===== src/rtl/muldiv_pkg.sv =====
// Shared definitions for the M-extension divide path: widths, divide/remainder
// op codes ({opcode[6:0], funct3}), the controller state enum and a small
// op-decoding helper. Used by the decoder, the divider and the controller.
package muldiv_pkg;

    localparam int unsigned XLEN  = 64;
    localparam int unsigned TAG_W = 5;
    localparam int unsigned OP_W  = 10;

    localparam logic [6:0] OPC_OP   = 7'b0110011;
    localparam logic [6:0] OPC_OP32 = 7'b0111011;

    localparam logic [OP_W-1:0] OP_DIV   = {OPC_OP, 3'b100};
    localparam logic [OP_W-1:0] OP_DIVU  = {OPC_OP, 3'b101};
    localparam logic [OP_W-1:0] OP_REM   = {OPC_OP, 3'b110};
    localparam logic [OP_W-1:0] OP_REMU  = {OPC_OP, 3'b111};
    localparam logic [OP_W-1:0] OP_DIVW  = {OPC_OP32, 3'b100};
    localparam logic [OP_W-1:0] OP_DIVUW = {OPC_OP32, 3'b101};
    localparam logic [OP_W-1:0] OP_REMW  = {OPC_OP32, 3'b110};
    localparam logic [OP_W-1:0] OP_REMUW = {OPC_OP32, 3'b111};

    typedef enum logic [2:0] {
        StIdle,
        StIssue,
        StWait,
        StDrain,
        StResp
    } div_state_e;

    // True for the 32-bit (W) forms.
    function automatic logic is_w_op(input logic [OP_W-1:0] op);
        return op[OP_W-1:3] == OPC_OP32;
    endfunction

endpackage


===== src/rtl/div_special_case.sv =====
// Combinational classifier for divide/remainder requests that need no divider.
// Ports:
//   op, rs1, rs2 : request op code and operands
//   is_zero      : divisor is zero (low 32 bits for W forms)
//   is_ovf       : signed overflow (most-negative / -1)
//   is_bad_op    : op code is not one of the eight divide/remainder ops
//   result       : fast-path result, valid when any of the three flags is set
module div_special_case
    import muldiv_pkg::*;
(
    input  logic [OP_W-1:0] op,
    input  logic [XLEN-1:0] rs1,
    input  logic [XLEN-1:0] rs2,
    output logic            is_zero,
    output logic            is_ovf,
    output logic            is_bad_op,
    output logic [XLEN-1:0] result
);

    logic            is_w;
    logic            is_rem;
    logic            is_signed;
    logic            div0;
    logic            ovf;
    logic [XLEN-1:0] rs1_w;

    always_comb begin
        is_w      = is_w_op(op);
        is_bad_op = !(((op[OP_W-1:3] == OPC_OP) || is_w) && op[2]);
        is_rem    = op[1];
        is_signed = !op[0];
        rs1_w     = {{32{rs1[31]}}, rs1[31:0]};

        div0 = is_w ? (rs2[31:0] == 32'h0) : (rs2 == '0);
        ovf  = is_signed && (is_w ? ((rs1[31:0] == 32'h8000_0000) && (rs2[31:0] == '1))
                                  : ((rs1 == {1'b1, {(XLEN-1){1'b0}}}) && (rs2 == '1)));

        is_zero = !is_bad_op && div0;
        is_ovf  = !is_bad_op && ovf;

        // Unlisted op codes fall through to zero.
        result = '0;
        if (is_zero) begin
            result = is_rem ? (is_w ? rs1_w : rs1) : '1;
        end else if (is_ovf) begin
            // For W forms rs1[31:0] is 0x80000000 here, so rs1_w is the
            // sign-extended most-negative value.
            result = is_rem ? '0 : (is_w ? rs1_w : rs1);
        end
    end

endmodule


===== src/rtl/div_ctrl.sv =====
// Sequencer between execute and the iterative radix-2 divider. Resolves
// divide-by-zero, signed overflow, unlisted ops and single-entry cache hits
// in one cycle; launches the divider for everything else and returns results
// on a valid/ready port. Flush drops in-flight work (draining the divider).
// Ports:
//   clk, rst (sync, active low), flush
//   req_*  : request handshake, op code, operands, destination tag
//   resp_* : response handshake, result, tag
//   busy   : controller not idle
//   div_*  : divider launch pulse, held operands, busy/done/result from divider
module div_ctrl
    import muldiv_pkg::*;
(
    input  logic             clk,
    input  logic             rst,
    input  logic             flush,
    input  logic             req_valid,
    output logic             req_ready,
    input  logic [OP_W-1:0]  req_op,
    input  logic [XLEN-1:0]  req_rs1,
    input  logic [XLEN-1:0]  req_rs2,
    input  logic [TAG_W-1:0] req_tag,
    output logic             resp_valid,
    input  logic             resp_ready,
    output logic [XLEN-1:0]  resp_data,
    output logic [TAG_W-1:0] resp_tag,
    output logic             busy,
    output logic             div_start,
    output logic [OP_W-1:0]  div_op,
    output logic [XLEN-1:0]  div_dividend,
    output logic [XLEN-1:0]  div_divisor,
    input  logic             div_busy,
    input  logic             div_done,
    input  logic [XLEN-1:0]  div_result
);

    div_state_e       state_q, state_d;
    logic [OP_W-1:0]  op_q;
    logic [XLEN-1:0]  rs1_q, rs2_q, result_q, result_d;
    logic [TAG_W-1:0] tag_q;
    logic             start_q, start_d;
    logic             cache_valid_q;
    logic [OP_W-1:0]  cache_op_q;
    logic [XLEN-1:0]  cache_rs1_q, cache_rs2_q, cache_result_q;

    logic            sc_zero, sc_ovf, sc_bad;
    logic [XLEN-1:0] sc_result;
    logic            cache_hit, accept, cache_we;

    div_special_case u_special (
        .op        (req_op),
        .rs1       (req_rs1),
        .rs2       (req_rs2),
        .is_zero   (sc_zero),
        .is_ovf    (sc_ovf),
        .is_bad_op (sc_bad),
        .result    (sc_result)
    );

    assign cache_hit = cache_valid_q && (req_op == cache_op_q) &&
                       (req_rs1 == cache_rs1_q) && (req_rs2 == cache_rs2_q);

    always_comb begin
        state_d    = state_q;
        start_d    = 1'b0;
        result_d   = result_q;
        accept     = 1'b0;
        cache_we   = 1'b0;
        req_ready  = 1'b0;
        resp_valid = 1'b0;
        unique case (state_q)
            StIdle: begin
                req_ready = !flush && rst;
                if (req_valid && !flush) begin
                    accept = 1'b1;
                    if (sc_zero || sc_ovf || sc_bad) begin
                        result_d = sc_result;
                        state_d  = StResp;
                    end else if (cache_hit) begin
                        result_d = cache_result_q;
                        state_d  = StResp;
                    end else begin
                        start_d = !div_busy && !div_done;
                        state_d = StIssue;
                    end
                end
            end
            StIssue: begin
                if (start_q) begin
                    // Pulse is on the wire this cycle; the divider will finish.
                    state_d = flush ? StDrain : StWait;
                end else if (flush) begin
                    state_d = StIdle;
                end else begin
                    start_d = !div_busy && !div_done;
                end
            end
            StWait: begin
                if (div_done) begin
                    cache_we = 1'b1;
                    if (flush) begin
                        state_d = StIdle;
                    end else begin
                        result_d = div_result;
                        state_d  = StResp;
                    end
                end else if (flush) begin
                    state_d = StDrain;
                end
            end
            StDrain: begin
                if (div_done) begin
                    cache_we = 1'b1;
                    state_d  = StIdle;
                end
            end
            StResp: begin
                resp_valid = !flush;
                if (flush || resp_ready) begin
                    state_d = StIdle;
                end
            end
            default: state_d = StIdle;
        endcase
    end

    always_ff @(posedge clk) begin
        if (!rst) begin
            state_q        <= StIdle;
            start_q        <= 1'b0;
            op_q           <= '0;
            rs1_q          <= '0;
            rs2_q          <= '0;
            tag_q          <= '0;
            result_q       <= '0;
            cache_valid_q  <= 1'b0;
            cache_op_q     <= '0;
            cache_rs1_q    <= '0;
            cache_rs2_q    <= '0;
            cache_result_q <= '0;
        end else begin
            state_q  <= state_d;
            start_q  <= start_d;
            result_q <= result_d;
            if (accept) begin
                op_q  <= req_op;
                rs1_q <= req_rs1;
                rs2_q <= req_rs2;
                tag_q <= req_tag;
            end
            if (cache_we) begin
                cache_valid_q  <= 1'b1;
                cache_op_q     <= op_q;
                cache_rs1_q    <= rs1_q;
                cache_rs2_q    <= rs2_q;
                cache_result_q <= div_result;
            end
        end
    end

    assign resp_data    = result_q;
    assign resp_tag     = tag_q;
    assign busy         = state_q != StIdle;
    assign div_start    = start_q;
    assign div_op       = op_q;
    assign div_dividend = rs1_q;
    assign div_divisor  = rs2_q;

endmodule

===== config.mk =====
export PLATFORM = asap7
export DESIGN_NAME = div_ctrl
export DESIGN_NICKNAME = d
export VERILOG_FILES = /design/src/rtl/muldiv_pkg.sv /design/src/rtl/div_special_case.sv /design/src/rtl/div_ctrl.sv
export SDC_FILE = /design/constraint.sdc
export NUM_CORES = 1
export LEC_CHECK = 0
export BUFFER_PORTS_ARGS = -buffer_cell BUFx2_ASAP7_75t_R
export CAP_MARGIN = 10
export CORE_MARGIN = 1
export CORE_UTILIZATION = 45
export CORNER = TC
export CTS_CLUSTER_SIZE = 28
export DETAILED_ROUTE_END_ITERATION = 8
export PLACE_DENSITY = 0.71
export SLEW_MARGIN = 20
export SYNTH_ARGS = -nofsm -noshare
export SYNTH_HDL_FRONTEND = slang
export SYNTH_SLANG_ARGS = --single-unit

===== constraint.sdc =====
# times in ps, capacitances in fF
create_clock -name clk -period 1170 [get_ports clk]
set_clock_uncertainty 10 [all_clocks]
set_input_delay 175.5 -clock clk [delete_from_list [all_inputs] [get_ports clk]]
set_output_delay 175.5 -clock clk [all_outputs]
set_load 2 [all_outputs]

===== asap7_excerpts/config.mk =====
# From asap7/config.mk (excerpt)
# A value set with ?= is a default, which the design's own settings replace.
export DONT_USE_CELLS          = *x1p*_ASAP7* *xp*_ASAP7*
export DONT_USE_CELLS          += SDF* ICG*
export PLACE_DENSITY ?= 0.60
export MIN_ROUTING_LAYER       ?= M2
export MIN_CLK_ROUTING_LAYER   ?= M4
export MAX_ROUTING_LAYER       ?= M7

===== asap7_excerpts/tech.lef =====
# From asap7/lef/asap7_tech_1x_201209.lef (excerpt)
LAYER M2
  TYPE ROUTING ;
  DIRECTION HORIZONTAL ;
  WIDTH 0.018 ;
  PITCH 0.045 0.036 ;
END M2
LAYER M3
  TYPE ROUTING ;
  DIRECTION VERTICAL ;
  PITCH 0.036 ;
  WIDTH 0.018 ;
END M3
LAYER M4
  TYPE ROUTING ;
  DIRECTION HORIZONTAL ;
  PITCH 0.048 ;
  WIDTH 0.024 ;
END M4
LAYER M5
  TYPE ROUTING ;
  DIRECTION VERTICAL ;
  PITCH 0.048 ;
  WIDTH 0.024 ;
END M5
LAYER M6
  TYPE ROUTING ;
  DIRECTION HORIZONTAL ;
  PITCH 0.064 ;
  WIDTH 0.032 ;
END M6
LAYER M7
  TYPE ROUTING ;
  DIRECTION VERTICAL ;
  PITCH 0.064 ;
  WIDTH 0.032 ;
  TYPE ROUTING ;
  DIRECTION VERTICAL ;
END M7
# From asap7/lef/asap7sc7p5t_28_R_1x_220121a.lef (excerpt)
SITE asap7sc7p5t
  CLASS CORE ;
  SIZE 0.054 BY 0.270 ;
END asap7sc7p5t

===== asap7_excerpts/setRC.tcl =====
# From asap7/setRC.tcl (excerpt)
# kohm/um and fF/um, for estimates until the routed wires are extracted.
set_layer_rc -layer M2 -resistance 4.62311E-02 -capacitance 1.84542E-01
set_layer_rc -layer M3 -resistance 3.63251E-02 -capacitance 1.53955E-01
set_layer_rc -layer M4 -resistance 2.03083E-02 -capacitance 1.89434E-01
set_layer_rc -layer M5 -resistance 1.93005E-02 -capacitance 1.71593E-01
set_layer_rc -layer M6 -resistance 1.18619E-02 -capacitance 1.76146E-01
set_layer_rc -layer M7 -resistance 1.25311E-02 -capacitance 1.47030E-01
set_wire_rc -signal -resistance 3.23151E-02 -capacitance 1.73323E-01
set_wire_rc -clock -resistance 5.13971E-02 -capacitance 1.44549E-01

===== asap7_excerpts/cells.lib =====
/* Excerpt of the cell library that the flow read, with its values unchanged. Cells: for some kinds
   of gate, the type with the most instances after synthesis. Some cells of the worst setup path
   after synthesis are included. Delay tables are given for some arcs of that path. Units and
   nominal conditions, the same in each file, are given once. Everything else is left out. */
/* asap7/lib/NLDM/asap7sc7p5t_AO_RVT_TT_nldm_211120.lib.gz */
library (asap7sc7p5t_AO_RVT_TT_nldm_211120) {
  delay_model : table_lookup;
  capacitive_load_unit (1,ff);
  leakage_power_unit : "1pW";
  time_unit : "1ps";
  voltage_unit : "1V";
  nom_temperature : 25;
  nom_voltage : 0.7;
  operating_conditions (PVT_0P7V_25C) {
    process : 1;
    temperature : 25;
    voltage : 0.7;
  }
  cell (AO21x1_ASAP7_75t_R) {
    area : 0.08748;
    leakage_power () {
      value : 121.333;
    }
    pin (Y) {
      direction : output;
      function : "(A1 * A2) + (B)";
    }
    pin (A1) {
      direction : input;
      capacitance : 0.556025;
    }
    pin (A2) {
      direction : input;
      capacitance : 0.57002;
    }
    pin (B) {
      direction : input;
      capacitance : 0.570737;
    }
  }
}
/* asap7/lib/NLDM/asap7sc7p5t_INVBUF_RVT_TT_nldm_220122.lib.gz */
library (asap7sc7p5t_INVBUF_RVT_TT_nldm_211120) {
  lu_table_template (delay_template_7x7_x1) {
    variable_1 : input_net_transition;
    variable_2 : total_output_net_capacitance;
  }
  cell (BUFx2_ASAP7_75t_R) {
    area : 0.0729;
    leakage_power () {
      value : 136.426;
    }
    pin (Y) {
      direction : output;
      function : "A";
    }
    pin (A) {
      direction : input;
      capacitance : 0.534279;
    }
  }
  cell (BUFx3_ASAP7_75t_R) {
    area : 0.08748;
    pin (Y) {
      direction : output;
      function : "A";
      timing () {
        related_pin : "A";
        timing_sense : positive_unate;
        timing_type : combinational;
        cell_rise (delay_template_7x7_x1) {
          index_1 ("5, 10, 20, 40, 80, 160, 320");
          index_2 ("1.44, 2.88, 5.76, 11.52, 23.04, 46.08, 92.16");
          values ( \
            "15.3359, 17.743, 21.9643, 29.8402, 45.2127, 75.7325, 136.685", \
            "17.108, 19.5031, 23.7218, 31.6066, 46.9681, 77.5072, 138.462", \
            "20.3993, 22.7706, 26.961, 34.7612, 50.1283, 80.6707, 141.619", \
            "25.6271, 28.069, 32.3295, 40.228, 55.5787, 85.9752, 146.954", \
            "32.6833, 35.2581, 39.5581, 47.4627, 62.842, 93.3083, 154.336", \
            "41.9449, 44.8229, 49.3642, 57.2867, 72.6131, 103.187, 164.469", \
            "53.6869, 56.99, 62.0785, 70.2437, 85.4655, 115.86, 176.886" \
          );
        }
      }
    }
    pin (A) {
      direction : input;
      capacitance : 0.62959;
    }
  }
  cell (INVx1_ASAP7_75t_R) {
    area : 0.04374;
    leakage_power () {
      value : 51.1588;
    }
    pin (Y) {
      direction : output;
      function : "!A";
    }
    pin (A) {
      direction : input;
      capacitance : 0.619928;
    }
  }
}
/* asap7/lib/NLDM/asap7sc7p5t_OA_RVT_TT_nldm_211120.lib.gz */
library (asap7sc7p5t_OA_RVT_TT_nldm_211120) {
  cell (OA211x2_ASAP7_75t_R) {
    area : 0.11664;
    leakage_power () {
      value : 158.446;
    }
    pin (Y) {
      direction : output;
      function : "(A1 * B * C) + (A2 * B * C)";
    }
    pin (A1) {
      direction : input;
      capacitance : 0.488092;
    }
    pin (A2) {
      direction : input;
      capacitance : 0.516908;
    }
    pin (B) {
      direction : input;
      capacitance : 0.393812;
    }
    pin (C) {
      direction : input;
      capacitance : 0.404454;
    }
  }
}
/* asap7/lib/NLDM/asap7sc7p5t_SEQ_RVT_TT_nldm_220123.lib */
library (asap7sc7p5t_SEQ_RVT_TT_nldm_220123) {
  cell (DFFHQNx1_ASAP7_75t_R) {
    area : 0.2916;
    leakage_power () {
      value : 229.737;
    }
    pin (QN) {
      direction : output;
      function : "IQN";
    }
    pin (CLK) {
      direction : input;
      capacitance : 0.474736;
    }
    pin (D) {
      direction : input;
      capacitance : 0.558822;
    }
    ff (IQN,IQNN) {
      clocked_on : "CLK";
      next_state : "!D";
    }
  }
}
/* asap7/lib/NLDM/asap7sc7p5t_SIMPLE_RVT_TT_nldm_211120.lib.gz */
library (asap7sc7p5t_SIMPLE_RVT_TT_nldm_211120) {
  lu_table_template (delay_template_7x7_x1) {
    variable_1 : input_net_transition;
    variable_2 : total_output_net_capacitance;
  }
  cell (OR5x1_ASAP7_75t_R) {
    area : 0.11664;
    pin (Y) {
      direction : output;
      function : "(A) + (B) + (C) + (D) + (E)";
      timing () {
        related_pin : "E";
        timing_sense : positive_unate;
        timing_type : combinational;
        cell_fall (delay_template_7x7_x1) {
          index_1 ("5, 10, 20, 40, 80, 160, 320");
          index_2 ("0.72, 1.44, 2.88, 5.76, 11.52, 23.04, 46.08");
          values ( \
            "45.4282, 49.9858, 57.2298, 69.0952, 89.6148, 127.793, 202.651", \
            "46.5301, 51.051, 58.3369, 70.1981, 90.7104, 128.885, 203.747", \
            "48.4148, 52.9409, 60.2208, 72.0801, 92.6114, 130.787, 205.631", \
            "51.6454, 56.1852, 63.4548, 75.3126, 95.836, 134.026, 208.878", \
            "56.4926, 61.1164, 68.4875, 80.4544, 101.062, 139.182, 214.048", \
            "62.7173, 67.5539, 75.1443, 87.3886, 108.389, 146.953, 221.826", \
            "71.0968, 76.2651, 84.3625, 97.1768, 118.579, 157.382, 232.573" \
          );
        }
      }
    }
    pin (A) {
      direction : input;
      capacitance : 0.516661;
    }
    pin (B) {
      direction : input;
      capacitance : 0.469667;
    }
    pin (C) {
      direction : input;
      capacitance : 0.468006;
    }
    pin (D) {
      direction : input;
      capacitance : 0.468636;
    }
    pin (E) {
      direction : input;
      capacitance : 0.505944;
    }
  }
}

# Use of the excerpt's cells after synthesis
# synth_cell_usage
lib_cell	n	area_um2
DFFHQNx1	414	120.722
OA211x2	353	41.174
INVx1	312	13.647
AO21x1	245	21.433
BUFx2	197	14.361
OR5x1	19	2.216
BUFx3	6	0.525
other types (26)	826	93.399
all cells	2372	307.478

# Cell delays on the worst setup path before layout
# No wires, ideal clock.
# synth_path_start
path_kind	input-to-reg
port_arrival_ps	175.5
# synth_path_arcs
lib_cell	arc	edge_in_out	in_slew_ps	fanout	load_cap_fF	cell_delay_ps
OR4x1	D to Y	fall to fall	0.0	1	0.51	34.4
OR5x1	E to Y	fall to fall	12.5	1	0.57	46.0
OR4x1	D to Y	fall to fall	15.0	2	1.87	44.7
AOI211x1	A2 to Y	fall to rise	22.0	9	5.30	43.8
OR2x2	B to Y	rise to rise	77.0	2	1.46	35.6
OA31x2	A1 to Y	rise to rise	13.4	1	0.63	27.9
BUFx3	A to Y	rise to rise	10.1	8	6.49	24.8
OA211x2	A2 to Y	rise to rise	23.1	3	1.89	32.2
BUFx3	A to Y	rise to rise	16.6	10	4.99	24.7
AO32x1	A1 to Y	rise to rise	18.9	1	0.56	25.6
# synth_capture
arrival_ps	515.2
required_time_ps	1139.5
setup_slack_ps	624.3

==> impl_metrics.py <==
metrics = {
    "finish": {
        "syn_to_final_growth_pct": 11.9,
        "register_area_sq_um": 121,
        "drive_gt1_share_pct": 44.2,
        "diodes": 0,
        "final_nets": 2855,
        "multi_input_area_sq_um": 158,
        "nFillCells": 3447,
        "fin_area_sq_um": 344,
        "postLayoutCoreUtil_pct": 50.9,
    },
    "die": {
        "pin_count": 425,
        "die_x_microns": 28.1,
        "fp.dieH_microns": 28.1,
        "row_count": 96,
        "start_util_pct": 45.5,
        "core_area_sq_um": 676,
        "die_area_sq_um": 792,
    },
    "sta": {
        "worstMarginPinSlew_ps": 398,
        "rsz0062_at_grt": "false",
        "fin_crit_sh_pct": 55.2,
        "fin_crit_ps": 645,
        "maxSlewHeadroom_pct": -24.5,
        "hold_viol": 0,
        "finalSetupTns_ps": 0,
        "slew_violations": 73,
        "finalSetupViolCount": 0,
        "fmaxAchievable_mhz": 1550,
    },
    "hold_path": {
        "hp-class": "reg -> reg",
    },
    "global_routing": {
        "grt_max_degree": 188,
        "grt_util_all_layers_pct": 14.2,
        "grt.overflow.total": 0,
        "first_global_vias": 22162,
        "grt_first_pass_wirelength_microns": 13900,
    },
    "clock_tree": {
        "cts_root_buffer": "BUFx8",
        "cts_tree": "done",
        "clkLatencyLatePin_ps": 99,
        "hold_buffers": 0,
        "clock-sinks": 414,
        "clk_pin_slew_ps": 21,
        "cts_buffer_depth": 3,
        "cts_made_buffers": 24,
        "htree_num_levels": 1,
        "cts_resized": 0,
        "cts_setup_buffers": 0,
    },
    "routing": {
        "drc": 0,
        "vias_per_cell": 8.85,
        "initialDrtViolationCount": 808,
        "vias": 25659,
        "routed_wl_microns": 9880,
        "postRouteAntennaNets": 0,
        "wire_per_inst_microns": 3.41,
        "first_pass_iters": 7,
    },
    "power_and_ir_drop": {
        "power.static_leakage_nw": 310,
        "power.density_mw_per_mm2": 5430,
        "irDropWorstVdd_uv": 2640,
    },
    "setup_path": {
        "worstPathMaxFanout": 73,
        "cp.required_ps": 1243,
        "critPathKind": "reg -> reg",
        "r2r_slack_ps": 525,
        "start_kind": "register",
        "crit_arrival_ps": 718,
        "critPathTopFamily": "compound AO/OA/AOI/OAI gates",
        "worstSetupEndpointType": "register",
        "worst_path_max_delay_cell": "OA31x2",
        "slowest_delay_ps": 116,
        "crit_chain": "AND3x1 > BUFx3 > BUFx16f > BUFx16f > BUFx3 > OA31x2 > OA211x2 > AO32x1",
        "crit_buf_inv": 4,
    },
    "place": {
        "portBuffers": 424,
        "gp_congestion": 0.620,
        "dp_hpwl_microns": 7170,
        "placedInstanceArea_sq_um": 332,
    },
    "logic_synthesis": {
        "synthTopCellsByArea": "DFFHQNx1 39%, OA211x2 13%, AO21x1 7.0%",
        "synth.avg_cell_area_sq_um": 0.130,
        "synth_top_area_cell": "DFFHQNx1",
        "yosys_warnings": 1,
        "yosys_register_bits": 414,
        "synthCells": 2372,
        "syn_area_sq_um": 307,
        "synth.distinct_cells": 33,
        "synth_seq_area_share_pct": 39.3,
        "synth_top_area_share_pct": 39.3,
        "syn_nets": 2586,
    },
    "run_status": {
        "violations": "max-slew violations",
        "outcome": "finished, violations left",
    },
    "flow_run": {
        "maxCapViolations": 0,
    },
}
[synthesized netlist by cell type, drive strengths merged]
cell    number
AO31         1
OA21        36
AOI21        1
NOR2        30
XOR2        48
OR5         19
OAI22       15
XNOR2       52
OR3         18
DFFHQN     414
OA211      353
NOR3        10
AO22        12
OR2        135
AOI221       3
AND2        26
AO32        63
INV        312
AO221       43
AND3        44
OA221       31
BUF        204
AND5         5
AND4        39
NAND2      160
OAI21        3
OR4         47
NAND3        1
AOI211       1
OA31         1
AO21       245
[cell usage in the layout, fill, tap and decap left out, types with 2 or more instances in the layout]
cell      netlist  layout
OA221x2        31      31
AO21x1        245     244
INVx3           0       2
BUFx10          0       4
AND4x1         39      39
OR5x1          19      19
INVx5           0       2
AND3x1         44      44
BUFx8           0       4
XNOR2x2        52      52
INVx1         312     311
AND2x2         26      26
AND5x1          5       5
BUFx4f          1       5
AO221x1        43      43
DFFHQNx1      414     414
BUFx3           6      13
NAND2x1       160     160
OA21x2         36      36
OAI21x1         3       3
AO22x1         12      12
BUFx6f          0       6
AOI221x1        3       3
NOR2x1         30      30
AO32x1         63      63
INVx6           0       2
OA211x2       353     353
OR2x2         135     135
NOR3x1         10      10
XOR2x2         48      48
OR3x1          18      18
OAI22x1        15      15
BUFx2         197     425
OR4x1          47      47
BUFx24          0       2
BUFx16f         0      24
[area by class of cell]
type | count | share of cell area (%)
flip-flops and latches | 414 | 35.1
repair buffers | 447 | 9.97
clock buffers | 36 | 2.72
inverters | 312 | 3.97
clock inverters | 7 | 0.271
multi-input cells | 1442 | 45.9
well taps | 241 | 2.04
[cells by family (layout without fill, tap and decap cells)]
kind of cell / count (synthesis) / after routing / synth area share [%]
AO/OA/AOI/OAI: 808 / 808 / 30.1
AND/OR/NAND/NOR: 534 / 534 / 16.1
buffers and inverters: 516 / 802 / 9.32
flip-flops: 414 / 414 / 39.3
XOR/XNOR: 100 / 100 / 5.22
[worst paths after layout]
check / from / to / cells after the start
worst min-delay path: resp_data[36] / resp_data[36] / 2
worst min register to register: resp_data[36] / resp_data[36] / 2
worst max-delay path: state_q[1] / resp_data[44] / 8
worst max register to register: state_q[1] / resp_data[44] / 8
[flip-flops by register name, indices dropped and copies added (netlist names), 3 cells and up]
register,cells
resp_data,64
cache_rs2_q,64
resp_tag,5
cache_result_q,64
div_dividend,64
cache_rs1_q,64
cache_op_q,10
state_q,3
div_divisor,64
div_op,10
[metrics by stage]
step	total power, mW	instances	hold slack [ps]	worst slack (ps)
after floorplan	1.36	2372	58.2	624
after global placement	1.52	2851	53.6	463
after detailed placement	1.53	2851	54.0	460
after CTS	1.85	2894	54.1	513
after global routing	1.91	2899	56.0	521
final	1.87	2899	53.8	525
[metal layers]
metal / wire length, microns / GRT usage, % / vias to the layer above / share of wire (%)
M1: - / - / 8941 / -
M2: 3470 / 32.9 / 13972 / 35
M3: 4520 / 27.4 / 2378 / 46
M4: 1400 / 5.25 / 368 / 14
M5: 483 / 4.13 / 0 / 4.9
M6: 0 / 0 / 0 / 0
M7: 0 / 0 / - / 0
[worst reg2reg max path: stages, from the launching register on]
cell and delay [ps]:
DFFHQNx1 82, AND3x1 35, BUFx3 22, BUFx16f 23
BUFx16f 51, BUFx3 104, OA31x2 128, OA211x2 122
AO32x1 53
[power breakdown]
group | total (mW) | internal (mW) | switching (mW)
logic | 0.869 | 0.402 | 0.467
clock network | 0.328 | 0.170 | 0.158
registers | 0.670 | 0.620 | 0.0501
total | 1.87 | 1.19 | 0.676
Note: power is estimated with default switching activity, not from simulation.
